**config.mk**
```make
export PLATFORM = ihp-sg13g2
export DESIGN_NAME = mem_port_arbiter_flat
export DESIGN_NICKNAME = d
export VERILOG_FILES = /design/src/rtl/mem_pkg.sv /design/src/rtl/mem_port_arbiter_if.sv /design/src/rtl/mem_timeout_cnt.sv /design/src/rtl/mem_port_arbiter.sv /design/src/flat_wrapper.sv
export SDC_FILE = /design/constraint.sdc
export NUM_CORES = 1
export LEC_CHECK = 0
export ABC_AREA = 1
export BUFFER_PORTS_ARGS = -buffer_cell sg13g2_buf_2
export CAP_MARGIN = 25
export CELL_PAD_IN_SITES_DETAIL_PLACEMENT = 0
export CELL_PAD_IN_SITES_GLOBAL_PLACEMENT = 1
export CORE_MARGIN = 22
export CORE_UTILIZATION = 25
export DETAILED_ROUTE_END_ITERATION = 12
export PLACE_DENSITY_LB_ADDON = 0.1
export SYNTH_ARGS = -nofsm -noshare
export SYNTH_HDL_FRONTEND = slang
export SYNTH_SLANG_ARGS = --single-unit
```
**constraint.sdc**
```tcl
create_clock -name clk -period 1.24 [get_ports clk]
set_input_delay 0.248 -clock clk [delete_from_list [all_inputs] [get_ports clk]]
set_output_delay 0.248 -clock clk [all_outputs]
set_load 0.02 [all_outputs]
```
**src/rtl/mem_pkg.sv**
```systemverilog
// mem_pkg: shared types and defaults for the external memory port arbiter.
//   - arb_state_e : arbiter FSM states
//   - *_DEF       : default widths / timeout
//   - cnt_width() : width of the timeout counter for a given TIMEOUT
package mem_pkg;

   localparam int ADDR_W_DEF  = 16;
   localparam int DATA_W_DEF  = 32;
   localparam int TIMEOUT_DEF = 255;
   localparam int CNT_W_DEF   = $clog2(TIMEOUT_DEF + 1);

   typedef enum logic [1:0] {
      IDLE   = 2'd0,
      BUSY_I = 2'd1,
      BUSY_D = 2'd2
   } arb_state_e;

   // Counter must be able to hold the value TIMEOUT itself.
   function automatic int cnt_width(input int timeout);
      return (timeout < 1) ? 1 : $clog2(timeout + 1);
   endfunction

endpackage

```
**src/rtl/mem_port_arbiter_if.sv**
```systemverilog
// mem_port_arbiter_if: requester and external-memory signals of the arbiter.
//   slave  : arbiter side (takes IF/MEM requests, drives ext_mem_* commands)
//   master : environment side (requesters + memory model)
interface mem_port_arbiter_if
   import mem_pkg::*;
#(
   parameter int ADDR_W = ADDR_W_DEF,
   parameter int DATA_W = DATA_W_DEF
);
   // instruction-fetch requester
   logic              if_req;
   logic [ADDR_W-1:0] if_addr;
   logic [DATA_W-1:0] if_rdata;
   logic              if_ack;
   // MEM-stage data requester
   logic              d_req;
   logic              d_we;
   logic [ADDR_W-1:0] d_addr;
   logic [DATA_W-1:0] d_wdata;
   logic [DATA_W-1:0] d_rdata;
   logic              d_ack;
   // external memory
   logic [ADDR_W-1:0] ext_mem_addr;
   logic [DATA_W-1:0] ext_mem_wdata;
   logic              ext_mem_write;
   logic              ext_mem_read;
   logic [DATA_W-1:0] ext_mem_rdata;
   logic              ext_mem_ready;
   // status
   logic              stall;
   logic              timeout_err;

   modport slave (
      input  if_req, if_addr, d_req, d_we, d_addr, d_wdata, ext_mem_rdata, ext_mem_ready,
      output if_rdata, if_ack, d_rdata, d_ack, ext_mem_addr, ext_mem_wdata,
             ext_mem_write, ext_mem_read, stall, timeout_err
   );

   modport master (
      output if_req, if_addr, d_req, d_we, d_addr, d_wdata, ext_mem_rdata, ext_mem_ready,
      input  if_rdata, if_ack, d_rdata, d_ack, ext_mem_addr, ext_mem_wdata,
             ext_mem_write, ext_mem_read, stall, timeout_err
   );

endinterface

```
**src/rtl/mem_timeout_cnt.sv**
```systemverilog
// mem_timeout_cnt: clearable saturating up-counter.
//   clk, rst : clock, async active-low reset
//   clr      : load zero (wins over en)
//   en       : count up by one, saturating at all-ones
//   hit      : counter value equals LIMIT
module mem_timeout_cnt #(
   parameter int CNT_W = 8,
   parameter int LIMIT = 255
) (
   input  logic clk,
   input  logic rst,
   input  logic clr,
   input  logic en,
   output logic hit
);

   logic [CNT_W-1:0] cnt_q, cnt_d;

   always_comb begin
      cnt_d = cnt_q;
      if (clr)
         cnt_d = '0;
      else if (en && (cnt_q != {CNT_W{1'b1}}))
         cnt_d = cnt_q + 1'b1;
   end

   always_ff @(posedge clk or negedge rst) begin
      if (!rst) cnt_q <= '0;
      else      cnt_q <= cnt_d;
   end

   assign hit = (cnt_q == CNT_W'(LIMIT));

endmodule

```
**src/rtl/mem_port_arbiter.sv**
```systemverilog
// mem_port_arbiter: shares one external memory port between instruction fetch
// and the MEM-stage data requester, one word transaction at a time.
//   clk, rst : clock, async active-low reset
//   bus      : slave side of mem_port_arbiter_if
//              if_*      fetch request / ack / read data
//              d_*       load/store request / ack / read data
//              ext_mem_* registered memory command, rdata/ready from memory
//              stall     d_req & ~d_ack
//              timeout_err sticky, set when a transaction is aborted
// Commands are registered: a request sampled in IDLE shows on ext_mem_* the
// next cycle; ready sampled in a busy cycle produces the ack one cycle later.
module mem_port_arbiter
   import mem_pkg::*;
#(
   parameter int ADDR_W  = ADDR_W_DEF,
   parameter int DATA_W  = DATA_W_DEF,
   parameter int TIMEOUT = TIMEOUT_DEF
) (
   input  logic              clk,
   input  logic              rst,
   mem_port_arbiter_if.slave bus
);

   localparam int CNT_W = cnt_width(TIMEOUT);

   arb_state_e        state_q, state_d;
   logic              last_d_q, last_d_d;
   logic [ADDR_W-1:0] addr_q, addr_d;
   logic [DATA_W-1:0] wdata_q, wdata_d;
   logic [DATA_W-1:0] if_rdata_q, if_rdata_d;
   logic [DATA_W-1:0] d_rdata_q, d_rdata_d;
   logic              rd_q, rd_d, wr_q, wr_d;
   logic              if_ack_q, if_ack_d, d_ack_q, d_ack_d;
   logic              terr_q, terr_d;
   logic              grant, busy, hit, ack_gap, pick_d;

   assign busy    = (state_q == BUSY_I) || (state_q == BUSY_D);
   // The ack cycle is spent in IDLE without granting, so a requester that
   // still holds req while its ack is on the wire is not served twice.
   assign ack_gap = if_ack_q | d_ack_q;
   // Tie goes to whoever was not served last.
   assign pick_d  = bus.d_req & (~bus.if_req | ~last_d_q);

   always_comb begin
      state_d    = state_q;
      last_d_d   = last_d_q;
      addr_d     = addr_q;
      wdata_d    = wdata_q;
      if_rdata_d = if_rdata_q;
      d_rdata_d  = d_rdata_q;
      rd_d       = rd_q;
      wr_d       = wr_q;
      terr_d     = terr_q;
      if_ack_d   = 1'b0;
      d_ack_d    = 1'b0;
      grant      = 1'b0;
      case (state_q)
         IDLE: begin
            if (!ack_gap && (bus.d_req || bus.if_req)) begin
               grant = 1'b1;
               if (pick_d) begin
                  state_d = BUSY_D;
                  addr_d  = bus.d_addr;
                  wdata_d = bus.d_wdata;
                  rd_d    = ~bus.d_we;
                  wr_d    = bus.d_we;
               end else begin
                  state_d = BUSY_I;
                  addr_d  = bus.if_addr;
                  rd_d    = 1'b1;
                  wr_d    = 1'b0;
               end
            end
         end
         BUSY_I, BUSY_D: begin
            // Ready wins over a simultaneous timeout hit.
            if (bus.ext_mem_ready || hit) begin
               state_d  = IDLE;
               rd_d     = 1'b0;
               wr_d     = 1'b0;
               last_d_d = (state_q == BUSY_D);
               if (!bus.ext_mem_ready) terr_d = 1'b1;
               if (state_q == BUSY_D) begin
                  d_ack_d = 1'b1;
                  if (!bus.ext_mem_ready) d_rdata_d = '0;
                  else if (!wr_q)         d_rdata_d = bus.ext_mem_rdata;
               end else begin
                  if_ack_d   = 1'b1;
                  if_rdata_d = bus.ext_mem_ready ? bus.ext_mem_rdata : '0;
               end
            end
         end
         default: state_d = IDLE;
      endcase
   end

   always_ff @(posedge clk or negedge rst) begin
      if (!rst) begin
         state_q    <= IDLE;
         last_d_q   <= 1'b0;
         addr_q     <= '0;
         wdata_q    <= '0;
         if_rdata_q <= '0;
         d_rdata_q  <= '0;
         rd_q       <= 1'b0;
         wr_q       <= 1'b0;
         if_ack_q   <= 1'b0;
         d_ack_q    <= 1'b0;
         terr_q     <= 1'b0;
      end else begin
         state_q    <= state_d;
         last_d_q   <= last_d_d;
         addr_q     <= addr_d;
         wdata_q    <= wdata_d;
         if_rdata_q <= if_rdata_d;
         d_rdata_q  <= d_rdata_d;
         rd_q       <= rd_d;
         wr_q       <= wr_d;
         if_ack_q   <= if_ack_d;
         d_ack_q    <= d_ack_d;
         terr_q     <= terr_d;
      end
   end

   mem_timeout_cnt #(
      .CNT_W (CNT_W),
      .LIMIT (TIMEOUT)
   ) u_timeout_cnt (
      .clk (clk),
      .rst (rst),
      .clr (grant),
      .en  (busy),
      .hit (hit)
   );

   assign bus.ext_mem_addr  = addr_q;
   assign bus.ext_mem_wdata = wdata_q;
   assign bus.ext_mem_read  = rd_q;
   assign bus.ext_mem_write = wr_q;
   assign bus.if_rdata      = if_rdata_q;
   assign bus.if_ack        = if_ack_q;
   assign bus.d_rdata       = d_rdata_q;
   assign bus.d_ack         = d_ack_q;
   assign bus.timeout_err   = terr_q;
   assign bus.stall         = bus.d_req & ~d_ack_q;

endmodule

```
**src/flat_wrapper.sv**
```systemverilog
// flat-port wrapper written by rule: the top's interface ports become plain ports
module mem_port_arbiter_flat import mem_pkg::*;
#(
   parameter int ADDR_W  = ADDR_W_DEF,
   parameter int DATA_W  = DATA_W_DEF,
   parameter int TIMEOUT = TIMEOUT_DEF
)
  (clk, rst, bus_if_req, bus_if_addr, bus_d_req, bus_d_we, bus_d_addr, bus_d_wdata, bus_ext_mem_rdata, bus_ext_mem_ready, bus_if_rdata, bus_if_ack, bus_d_rdata, bus_d_ack, bus_ext_mem_addr, bus_ext_mem_wdata, bus_ext_mem_write, bus_ext_mem_read, bus_stall, bus_timeout_err);
  mem_port_arbiter_if #(.ADDR_W(ADDR_W), .DATA_W(DATA_W)) bus_i ();
  input  logic clk;
  input  logic rst;
  input wire logic [$bits(bus_i.if_req)-1:0] bus_if_req;
  input wire logic [$bits(bus_i.if_addr)-1:0] bus_if_addr;
  input wire logic [$bits(bus_i.d_req)-1:0] bus_d_req;
  input wire logic [$bits(bus_i.d_we)-1:0] bus_d_we;
  input wire logic [$bits(bus_i.d_addr)-1:0] bus_d_addr;
  input wire logic [$bits(bus_i.d_wdata)-1:0] bus_d_wdata;
  input wire logic [$bits(bus_i.ext_mem_rdata)-1:0] bus_ext_mem_rdata;
  input wire logic [$bits(bus_i.ext_mem_ready)-1:0] bus_ext_mem_ready;
  output wire logic [$bits(bus_i.if_rdata)-1:0] bus_if_rdata;
  output wire logic [$bits(bus_i.if_ack)-1:0] bus_if_ack;
  output wire logic [$bits(bus_i.d_rdata)-1:0] bus_d_rdata;
  output wire logic [$bits(bus_i.d_ack)-1:0] bus_d_ack;
  output wire logic [$bits(bus_i.ext_mem_addr)-1:0] bus_ext_mem_addr;
  output wire logic [$bits(bus_i.ext_mem_wdata)-1:0] bus_ext_mem_wdata;
  output wire logic [$bits(bus_i.ext_mem_write)-1:0] bus_ext_mem_write;
  output wire logic [$bits(bus_i.ext_mem_read)-1:0] bus_ext_mem_read;
  output wire logic [$bits(bus_i.stall)-1:0] bus_stall;
  output wire logic [$bits(bus_i.timeout_err)-1:0] bus_timeout_err;
  assign bus_i.if_req = bus_if_req;
  assign bus_i.if_addr = bus_if_addr;
  assign bus_i.d_req = bus_d_req;
  assign bus_i.d_we = bus_d_we;
  assign bus_i.d_addr = bus_d_addr;
  assign bus_i.d_wdata = bus_d_wdata;
  assign bus_i.ext_mem_rdata = bus_ext_mem_rdata;
  assign bus_i.ext_mem_ready = bus_ext_mem_ready;
  assign bus_if_rdata = bus_i.if_rdata;
  assign bus_if_ack = bus_i.if_ack;
  assign bus_d_rdata = bus_i.d_rdata;
  assign bus_d_ack = bus_i.d_ack;
  assign bus_ext_mem_addr = bus_i.ext_mem_addr;
  assign bus_ext_mem_wdata = bus_i.ext_mem_wdata;
  assign bus_ext_mem_write = bus_i.ext_mem_write;
  assign bus_ext_mem_read = bus_i.ext_mem_read;
  assign bus_stall = bus_i.stall;
  assign bus_timeout_err = bus_i.timeout_err;
  mem_port_arbiter #(.ADDR_W(ADDR_W), .DATA_W(DATA_W), .TIMEOUT(TIMEOUT)) u_core (.clk(clk), .rst(rst), .bus(bus_i));
endmodule
```
==> impl_metrics.prom, run 1 <==
# TYPE chip_impl_metric gauge
chip_impl_metric{name="synth_top_area_share",unit="%"} 61.3
chip_impl_info{name="min-delay-start",value="bus_d_wdata[21]"} 1
chip_impl_metric{name="fillCellCount",unit=""} 2684
chip_impl_info{name="violations_in_the_final_reports",value="fanout limit"} 1
chip_impl_metric{name="post_route_insts_no_fill",unit=""} 934
chip_impl_metric{name="hold_fails_final_rpt",unit=""} 0
chip_impl_metric{name="maximum_number_of_pins_on_one_net_before_global_route_repair",unit=""} 17
chip_impl_metric{name="hold_buffers",unit=""} 0
chip_impl_metric{name="report.final.slew_viol_count",unit=""} 0
chip_impl_metric{name="report.final.setup_viol",unit=""} 0
chip_impl_metric{name="die-height",unit="um"} 246
chip_impl_metric{name="critical_path_at",unit="ns"} 1.33
chip_impl_metric{name="tightestPinTransition",unit="ns"} 0.233
chip_impl_metric{name="route.metal4.wl",unit="um"} 91
chip_impl_metric{name="place_worst_setup_slack",unit="ns"} -0.0729
chip_impl_metric{name="remaining_routing_drc_violations",unit=""} 0
chip_impl_metric{name="grt_first_pass_wirelength",unit="um"} 42200
chip_impl_metric{name="syn-num-nets",unit=""} 710
chip_impl_metric{name="maximum_operating_frequency",unit="GHz"} 0.914
chip_impl_metric{name="synth.lib_cells_used.distinct",unit=""} 18
chip_impl_metric{name="multi_input_logic_area",unit="um2"} 3250
chip_impl_metric{name="yosys_warnings",unit=""} 1
chip_impl_info{name="worst_r2r_startpoint",value="u_core.u_timeout_cnt.cnt_q[0]"} 1
chip_impl_metric{name="clock_sink_count",unit=""} 128
chip_impl_metric{name="worst-endpoint-required",unit="ns"} 1.48
chip_impl_metric{name="final.setup_skew",unit="ns"} 0.00414
chip_impl_metric{name="design.final.nets",unit=""} 1038
chip_impl_metric{name="floorplan.die.width",unit="um"} 246
chip_impl_metric{name="final_layout_size_suffix_gt1_share",unit="%"} 34.9
chip_impl_metric{name="min_delay_path_depth",unit=""} 3
chip_impl_info{name="synth_top_cells_by_count",value="sg13g2_nand2_1 (197), sg13g2_dfrbpq_1 (128), sg13g2_o21ai_1 (86), sg13g2_inv_1 (47), sg13g2_nand4_1 (34)"} 1
chip_impl_metric{name="routedLengthmetal2",unit="um"} 12900
chip_impl_info{name="critical_path_capture_point_type",value="flip-flop"} 1
chip_impl_metric{name="avgViaCountPerCell",unit=""} 5.45
chip_impl_metric{name="number_of_max_fanout_violations_in_the_final_report",unit=""} 1
chip_impl_metric{name="routability_cong",unit=""} 0.588
chip_impl_metric{name="post-place-cells",unit=""} 882
chip_impl_metric{name="grt_antenna_before_repair",unit=""} 0
chip_impl_metric{name="insertedDiodeCount",unit=""} 0
chip_impl_metric{name="global_route.usage.total",unit="%"} 6.23
chip_impl_info{name="critical_path.startpoint_type",value="flip-flop"} 1
chip_impl_metric{name="max_cap_viol_count",unit=""} 0
chip_impl_info{name="path_class",value="flip-flop to flip-flop"} 1
chip_impl_metric{name="leakagePower",unit="nW"} 1720
chip_impl_metric{name="dr_pass1_iterations",unit=""} 4
chip_impl_info{name="whs_endpoint",value="u_core.bus.ext_mem_wdata[21]"} 1
chip_impl_metric{name="area.sequential",unit="um2"} 6280
chip_impl_metric{name="finalCriticalPeriod",unit="ns"} 1.09
chip_impl_metric{name="timing.final.crit_share",unit="%"} 88.2
chip_impl_metric{name="detailroute.via_count",unit=""} 5092
chip_impl_info{name="timing.hold.worst.class",value="input pin to flip-flop"} 1
chip_impl_metric{name="vdd_ir_drop_max",unit="V"} 0.0122
chip_impl_metric{name="drt_first_iter_violations",unit=""} 162
chip_impl_metric{name="dr_wl_metal3",unit="um"} 15300
chip_impl_info{name="synth.top_cells.by_area",value="sg13g2_dfrbpq_1 (61%), sg13g2_nand2_1 (14%), sg13g2_o21ai_1 (7.6%), sg13g2_nand4_1 (3.6%), sg13g2_inv_1 (2.5%)"} 1
chip_impl_metric{name="ys_ff_latch",unit=""} 128
chip_impl_metric{name="cts_max_path_buffers",unit=""} 3
chip_impl_metric{name="post-dp-hpwl",unit="um"} 23100
chip_impl_info{name="clk_root_buffer_cell",value="sg13g2_buf_8"} 1
chip_impl_metric{name="drt.antenna.violating_nets",unit=""} 0
chip_impl_metric{name="detail_route.wl_per_cell",unit="um"} 30.3
chip_impl_info{name="rsz0062_at_grt",value="false"} 1
chip_impl_info{name="tritoncts",value="built"} 1
chip_impl_metric{name="area_growth_syn_to_layout",unit="%"} 39.6
chip_impl_metric{name="synth.cell_area",unit="um2"} 10200
chip_impl_info{name="r2r_end",value="u_core.bus.if_rdata[9]"} 1
chip_impl_metric{name="ioPinCount",unit=""} 220
chip_impl_metric{name="slew-limit-headroom",unit="%"} 90.7
chip_impl_metric{name="clkTransAtPathRegs",unit="ns"} 0.02
chip_impl_metric{name="number_of_clock_buffers_inserted_by_tritoncts",unit=""} 49
chip_impl_metric{name="finalWorstSetupSlack",unit="ns"} 0.146
chip_impl_metric{name="initial_cell_density_of_the_core",unit="%"} 25.3
chip_impl_info{name="run_status",value="finished with violations"} 1
chip_impl_metric{name="timing.critical_path.fanout_max",unit=""} 8
chip_impl_metric{name="wirelength",unit="um"} 28300
chip_impl_metric{name="ctsHtreeMaxLevel",unit=""} 5
chip_impl_metric{name="synth_sequential_area_ratio",unit="%"} 61.3
chip_impl_metric{name="coreArea",unit="um2"} 40500
chip_impl_metric{name="floorplan.die_area",unit="um2"} 60700
chip_impl_metric{name="setup.reg_to_reg.worst_slack",unit="ns"} 0.15
chip_impl_metric{name="syn-mean-instance-area",unit="um2"} 16.8
chip_impl_metric{name="syn-instance-count",unit=""} 608
chip_impl_metric{name="numPortBuffers",unit=""} 219
chip_impl_metric{name="grt.overflow.total",unit=""} 0
chip_impl_metric{name="n_tap_cell",unit=""} 0
chip_impl_info{name="yosysTopAreaCell",value="sg13g2_dfrbpq_1"} 1
chip_impl_metric{name="power_density",unit="nW/um2"} 1320
chip_impl_metric{name="rows",unit=""} 53
chip_impl_metric{name="vias_in_the_first_global_route",unit=""} 5706
chip_impl_info{name="post-synth-top-count-cell",value="sg13g2_nand2_1"} 1
chip_impl_info{name="synth_top_flop_cell",value="sg13g2_dfrbpq_1"} 1
chip_impl_metric{name="reg2regPathDepth",unit=""} 8
chip_impl_metric{name="worstSkewPairLatency",unit="ns"} 0.37
-- worst max-delay path, stage by stage (launching register included) --
cell and delay [ns]:
sg13g2_dfrbpq_2 0.20, sg13g2_nand2_2 0.06, sg13g2_nor2_2 0.07, sg13g2_nand3_1 0.13, sg13g2_nand2_2 0.08, sg13g2_nand2_2 0.11
sg13g2_buf_8 0.12, sg13g2_buf_2 0.11, sg13g2_o21ai_1 0.09
-- worst max-delay path by stage --
stage                     slack (ns)                          start  cells after the start                           end
after floorplan                 0.22                     bus_if_req                      9  u_core.bus.ext_mem_wdata[10]
after global placement         -0.03                      bus_d_req                     10   u_core.bus.ext_mem_wdata[3]
after detailed placement       -0.07                      bus_d_req                     10  u_core.bus.ext_mem_wdata[23]
after CTS                       0.03  u_core.u_timeout_cnt.cnt_q[3]                      8       u_core.bus.if_rdata[31]
after global routing           0.005  u_core.u_timeout_cnt.cnt_q[3]                      8       u_core.bus.if_rdata[26]
final                           0.15  u_core.u_timeout_cnt.cnt_q[0]                      8        u_core.bus.if_rdata[9]
-- registers in the layout (all words and copies together), names as in the netlist --
signal                      cells
u_core.u_timeout_cnt.cnt_q      8
u_core.bus.timeout_err          1
u_core.bus.d_rdata             32
u_core.bus.d_ack                1
u_core.bus.ext_mem_addr        16
u_core.bus.ext_mem_write        1
u_core.bus.if_rdata            32
u_core.bus.ext_mem_read         1
u_core.bus.ext_mem_wdata       32
u_core.bus.if_ack               1
u_core.state_q                  2
u_core.last_d_q                 1
-- power by group --
part	switching [mW]	internal (mW)
Clock	1.53	3.82
Combinational	2.92	1.89
Sequential	0.659	8.03
-- layer usage --
| metal | share of wire (%) | vias up | track usage (%) |
|---|---|---|---|
| Metal1 | - | 2737 | - |
| Metal2 | 46 | 2335 | 13.0 |
| Metal3 | 54 | 20 | 12.0 |
| Metal4 | 0.32 | 0 | 0 |
| Metal5 | 0 | - | 0 |
-- cell usage in the layout (no fill, tap or decap) --
master / count
sg13g2_a21oi_1: 21
sg13g2_buf_1: 54
sg13g2_buf_16: 16
sg13g2_buf_2: 244
sg13g2_buf_4: 15
sg13g2_buf_8: 40
sg13g2_dfrbpq_1: 123
sg13g2_dfrbpq_2: 5
sg13g2_inv_1: 47
sg13g2_nand2_1: 196
sg13g2_nand2_2: 4
sg13g2_nand2b_1: 2
sg13g2_nand3_1: 12
sg13g2_nand4_1: 34
sg13g2_nor2_1: 8
sg13g2_nor2_2: 1
sg13g2_nor2b_1: 21
sg13g2_nor3_1: 3
sg13g2_nor3_2: 1
sg13g2_o21ai_1: 86
sg13g2_xnor2_1: 1
-- kinds of logic (layout without fill, tap and decap cells) --
| kind of cell | Yosys count | in the layout | share of synthesized area [%] |
|---|---|---|---|
| buf+inv | 90 | 416 | 7.04 |
| xor+xnor | 1 | 1 | 0.142 |
| flops | 128 | 128 | 61.3 |
| compound gates | 107 | 107 | 9.49 |
| simple gates | 282 | 282 | 22.0 |
-- what timing repair did --
item                       CTS  global route
gates resized for setup      0            18
setup buffers                0             3
setup endpoints to repair    0            67
-- per-stage QoR --
stage	power [mW]	setup TNS (ns)	utilization, %	hold WS, ns	area (um2)
floorplan	11.2	0	-	0.269	10200
global placement	13.6	-0.568	31.3	0.273	12700
detailed placement	13.6	-0.819	31.3	0.278	12700
CTS	19.1	0	35.1	0.0277	14200
global route	19.9	0	35.3	0.0236	14300
finish	18.9	0	35.3	0.0575	14300
-- layout make-up --
type	instances	area share, %
Multi-Input combinational cell	390	22.8
Clock buffer	49	10.5
Sequential cell	128	44.0
Inverter	47	1.79
Timing Repair Buffer	320	20.9
No activity file was read; power rests on OpenSTA's default activity.
==> run 2: changes to the inputs <==
--- a/config.mk
+++ b/config.mk
@@ -11,7 +11,7 @@
 export CELL_PAD_IN_SITES_DETAIL_PLACEMENT = 0
 export CELL_PAD_IN_SITES_GLOBAL_PLACEMENT = 1
 export CORE_MARGIN = 22
-export CORE_UTILIZATION = 25
+export CORE_UTILIZATION = 36
 export DETAILED_ROUTE_END_ITERATION = 12
 export PLACE_DENSITY_LB_ADDON = 0.1
 export SYNTH_ARGS = -nofsm -noshare
==> run 2 against run 1 <==
The run still ends with fanout limit unresolved; count of clock-buffer cells in the layout did not move; utilization rose by 16 points; clock skew barely moved; non-clock buffer count rose by 3; worst hold slack improved by 0.0032 ns; clock power fell by 1%; global-route usage rose by 1.3 points; critical path type unchanged; critical endpoint is now u_core.bus.d_rdata[8]; highest routed layer is now Metal5.
==> impl_metrics.prom, run 2 (same netlist as run 1, synthesis figures left out) <==
# TYPE chip_impl_metric gauge
chip_impl_metric{name="post_dp_cell_area",unit="um2"} 12700
chip_impl_metric{name="rows",unit=""} 44
chip_impl_metric{name="timing.critical_path.fanout_max",unit=""} 8
chip_impl_metric{name="detail_route.wl_per_cell",unit="um"} 27.4
chip_impl_metric{name="p_int",unit="mW"} 13.7
chip_impl_info{name="layout_common_cells",value="sg13g2_buf_2 (232), sg13g2_nand2_1 (196), sg13g2_dfrbpq_1 (125), sg13g2_o21ai_1 (86), sg13g2_buf_1 (72)"} 1
chip_impl_metric{name="clkTransAtPathRegs",unit="ns"} 0.02
chip_impl_metric{name="post-route-cell-area",unit="um2"} 14300
chip_impl_metric{name="initial_cell_density_of_the_core",unit="%"} 36.5
chip_impl_info{name="run_status",value="finished with violations"} 1
chip_impl_metric{name="design.final.nets",unit=""} 1041
chip_impl_metric{name="number_of_clock_buffers_inserted_by_tritoncts",unit=""} 49
chip_impl_metric{name="tightestPinTransition",unit="ns"} 0.237
chip_impl_metric{name="wirelength",unit="um"} 25700
chip_impl_metric{name="p_clk_share",unit="%"} 28.2
chip_impl_metric{name="final.setup_skew",unit="ns"} 0.00366
chip_impl_metric{name="floorplan.die.width",unit="um"} 213
chip_impl_metric{name="drt_first_iter_violations",unit=""} 201
chip_impl_metric{name="hold_buffers",unit=""} 0
chip_impl_metric{name="share_seq_of_total_power",unit="%"} 46.3
chip_impl_metric{name="die-height",unit="um"} 213
chip_impl_metric{name="post-dp-hpwl",unit="um"} 20800
chip_impl_metric{name="grt_antenna_before_repair",unit=""} 0
chip_impl_metric{name="vias_in_the_first_global_route",unit=""} 5434
chip_impl_metric{name="worstSkewPairLatency",unit="ns"} 0.36
chip_impl_info{name="critical_path.startpoint_type",value="flip-flop"} 1
chip_impl_metric{name="routability_cong",unit=""} 0.568
chip_impl_info{name="violations_in_the_final_reports",value="fanout limit"} 1
chip_impl_info{name="worst_path_max_delay_cell",value="sg13g2_dfrbpq_2"} 1
chip_impl_metric{name="final_layout_size_suffix_gt1_share",unit="%"} 33.0
chip_impl_metric{name="report.final.slew_viol_count",unit=""} 0
chip_impl_metric{name="drt.antenna.violating_nets",unit=""} 0
chip_impl_metric{name="maximum_operating_frequency",unit="GHz"} 0.871
chip_impl_metric{name="fin_total_pwr",unit="mW"} 18.8
chip_impl_info{name="mostFrequentLayoutCell",value="sg13g2_buf_2"} 1
chip_impl_metric{name="power_density",unit="nW/um2"} 1310
chip_impl_metric{name="number_of_max_fanout_violations_in_the_final_report",unit=""} 1
chip_impl_metric{name="netSwitchingPower",unit="mW"} 5.01
chip_impl_metric{name="worst-endpoint-required",unit="ns"} 1.48
chip_impl_metric{name="avgViaCountPerCell",unit=""} 5.40
chip_impl_metric{name="hold_fails_final_rpt",unit=""} 0
chip_impl_metric{name="area_growth_syn_to_layout",unit="%"} 39.5
chip_impl_metric{name="grt_first_pass_wirelength",unit="um"} 37900
chip_impl_info{name="critical_path.top_delay_family",value="simple AND/OR/NAND/NOR gates"} 1
chip_impl_info{name="clk_root_buffer_cell",value="sg13g2_buf_8"} 1
chip_impl_info{name="path_class",value="flip-flop to flip-flop"} 1
chip_impl_metric{name="switching_share",unit="%"} 26.7
chip_impl_metric{name="clock_sink_count",unit=""} 128
chip_impl_metric{name="finalWorstSetupSlack",unit="ns"} 0.0915
chip_impl_metric{name="maximum_number_of_pins_on_one_net_before_global_route_repair",unit=""} 17
chip_impl_metric{name="grt.overflow.total",unit=""} 0
chip_impl_info{name="timing.hold.worst.class",value="input pin to flip-flop"} 1
chip_impl_metric{name="ctsHtreeMaxLevel",unit=""} 5
chip_impl_metric{name="n_tap_cell",unit=""} 0
chip_impl_info{name="cp_cell_sequence",value="nand2_2 > nor2_2 > nand3_1 > nand2_2 > nand3_1 > buf_2 > buf_2 > nand2_1 > nand2_1"} 1
chip_impl_metric{name="critPathBufInv",unit=""} 2
chip_impl_metric{name="remaining_routing_drc_violations",unit=""} 0
chip_impl_metric{name="post_route_insts_no_fill",unit=""} 937
chip_impl_info{name="tritoncts",value="built"} 1
chip_impl_metric{name="report.final.setup_viol",unit=""} 0
chip_impl_metric{name="floorplan.die_area",unit="um2"} 45200
chip_impl_metric{name="numPortBuffers",unit=""} 219
chip_impl_metric{name="global_route.usage.total",unit="%"} 7.50
chip_impl_metric{name="final_core_utilization",unit="%"} 50.9
chip_impl_metric{name="timing.final.crit_share",unit="%"} 92.6
chip_impl_metric{name="vdd_ir_drop_max",unit="V"} 0.0258
chip_impl_info{name="critical_path_capture_point_type",value="flip-flop"} 1
chip_impl_metric{name="critical_path_at",unit="ns"} 1.39
chip_impl_metric{name="fillCellCount",unit=""} 1622
chip_impl_metric{name="max_cap_viol_count",unit=""} 0
chip_impl_metric{name="finalCriticalPeriod",unit="ns"} 1.15
chip_impl_metric{name="combPwrFrac",unit="%"} 25.5
chip_impl_metric{name="detailroute.via_count",unit=""} 5058
chip_impl_metric{name="cpPeakStageDelay",unit="ns"} 0.20
chip_impl_metric{name="ioPinCount",unit=""} 220
chip_impl_metric{name="post-place-cells",unit=""} 878
chip_impl_metric{name="leakagePower",unit="nW"} 965
chip_impl_metric{name="dr_pass1_iterations",unit=""} 4
chip_impl_metric{name="slew-limit-headroom",unit="%"} 90.6
chip_impl_metric{name="cts_max_path_buffers",unit=""} 3
chip_impl_metric{name="insertedDiodeCount",unit=""} 0
chip_impl_metric{name="place_worst_setup_slack",unit="ns"} -0.0346
chip_impl_metric{name="coreArea",unit="um2"} 28000
-- run 2: changes by cell type in the layout (fill, tap and decap cells not counted) --
cell             previous run  this run
sg13g2_buf_8               40        42
sg13g2_buf_4               15        10
sg13g2_dfrbpq_1           123       125
sg13g2_nor3_1               3         4
sg13g2_dfrbpq_2             5         3
sg13g2_buf_1               54        72
sg13g2_nor2b_2              0         1
sg13g2_nor3_2               1         0
sg13g2_buf_2              244       232
sg13g2_nor2b_1             21        20
-- run 2: tightest hold or removal path, delay by kind of cell --
family / cells / cell delay, ns
compound gates: 1 / 0.05
buf+inv: 2 / 0.09
-- run 2: metrics by stage --
stage / setup TNS, ns / hold WS (ns)
after floorplan: 0 / 0.269
after global placement: -0.0000935 / 0.276
after detailed placement: -0.271 / 0.279
after CTS: 0 / 0.0374
after global routing: -0.0114 / 0.0379
final: 0 / 0.0606
-- run 2: layout make-up --
cell class	instances	area (um2)	share of cell area, %
clock buffers	49	1500	10.5
inverters	47	256	1.79
multi-input cells	390	3250	22.8
flip-flops and latches	128	6280	44.0
repair buffers	323	2980	20.9
-- run 2: timing repair --
item / in CTS / in global routing
setup buffers: 0 / 10
cloned: 0 / 0
resized for setup: 1 / 8
pin swaps: 0 / 4
setup endpoints to repair: 7 / 48
-- run 2: final timing paths --
kind | from | end | slack, ns | depth (start not counted)
setup / recovery | u_core.u_timeout_cnt.cnt_q[0] | u_core.bus.d_rdata[8] | 0.09 | 9
hold / removal | bus_d_wdata[11] | u_core.bus.ext_mem_wdata[11] | 0.06 | 3
setup reg to reg | u_core.u_timeout_cnt.cnt_q[0] | u_core.bus.d_rdata[8] | 0.09 | 9
hold reg to reg | u_core.bus.d_rdata[23] | u_core.bus.d_rdata[23] | 0.28 | 2
max in group asynchronous | rst | u_core.bus.ext_mem_wdata[25] | 0.61 | 3
min in group asynchronous | rst | u_core.bus.ext_mem_wdata[18] | 0.22 | 1
-- run 2: power by group through the flow --
stage                     Sequential (mW)  Combinational (mW)  Clock [mW]
final                                8.68                4.79        5.29
after global routing                 8.83                5.29        5.58
after CTS                            8.70                4.84        5.36
after detailed placement             8.72                4.83           0
after global placement               8.69                4.79           0
after floorplan                      9.46                1.72           0
-- run 2: layer usage --
layer	part of all wire (%)	wire, um	vias up	track usage [%]
Metal1	-	-	2741	-
Metal2	51	13100	2269	17.6
Metal3	48	12300	46	12.9
Metal4	1.2	315	2	0
Metal5	0.027	7	-	0
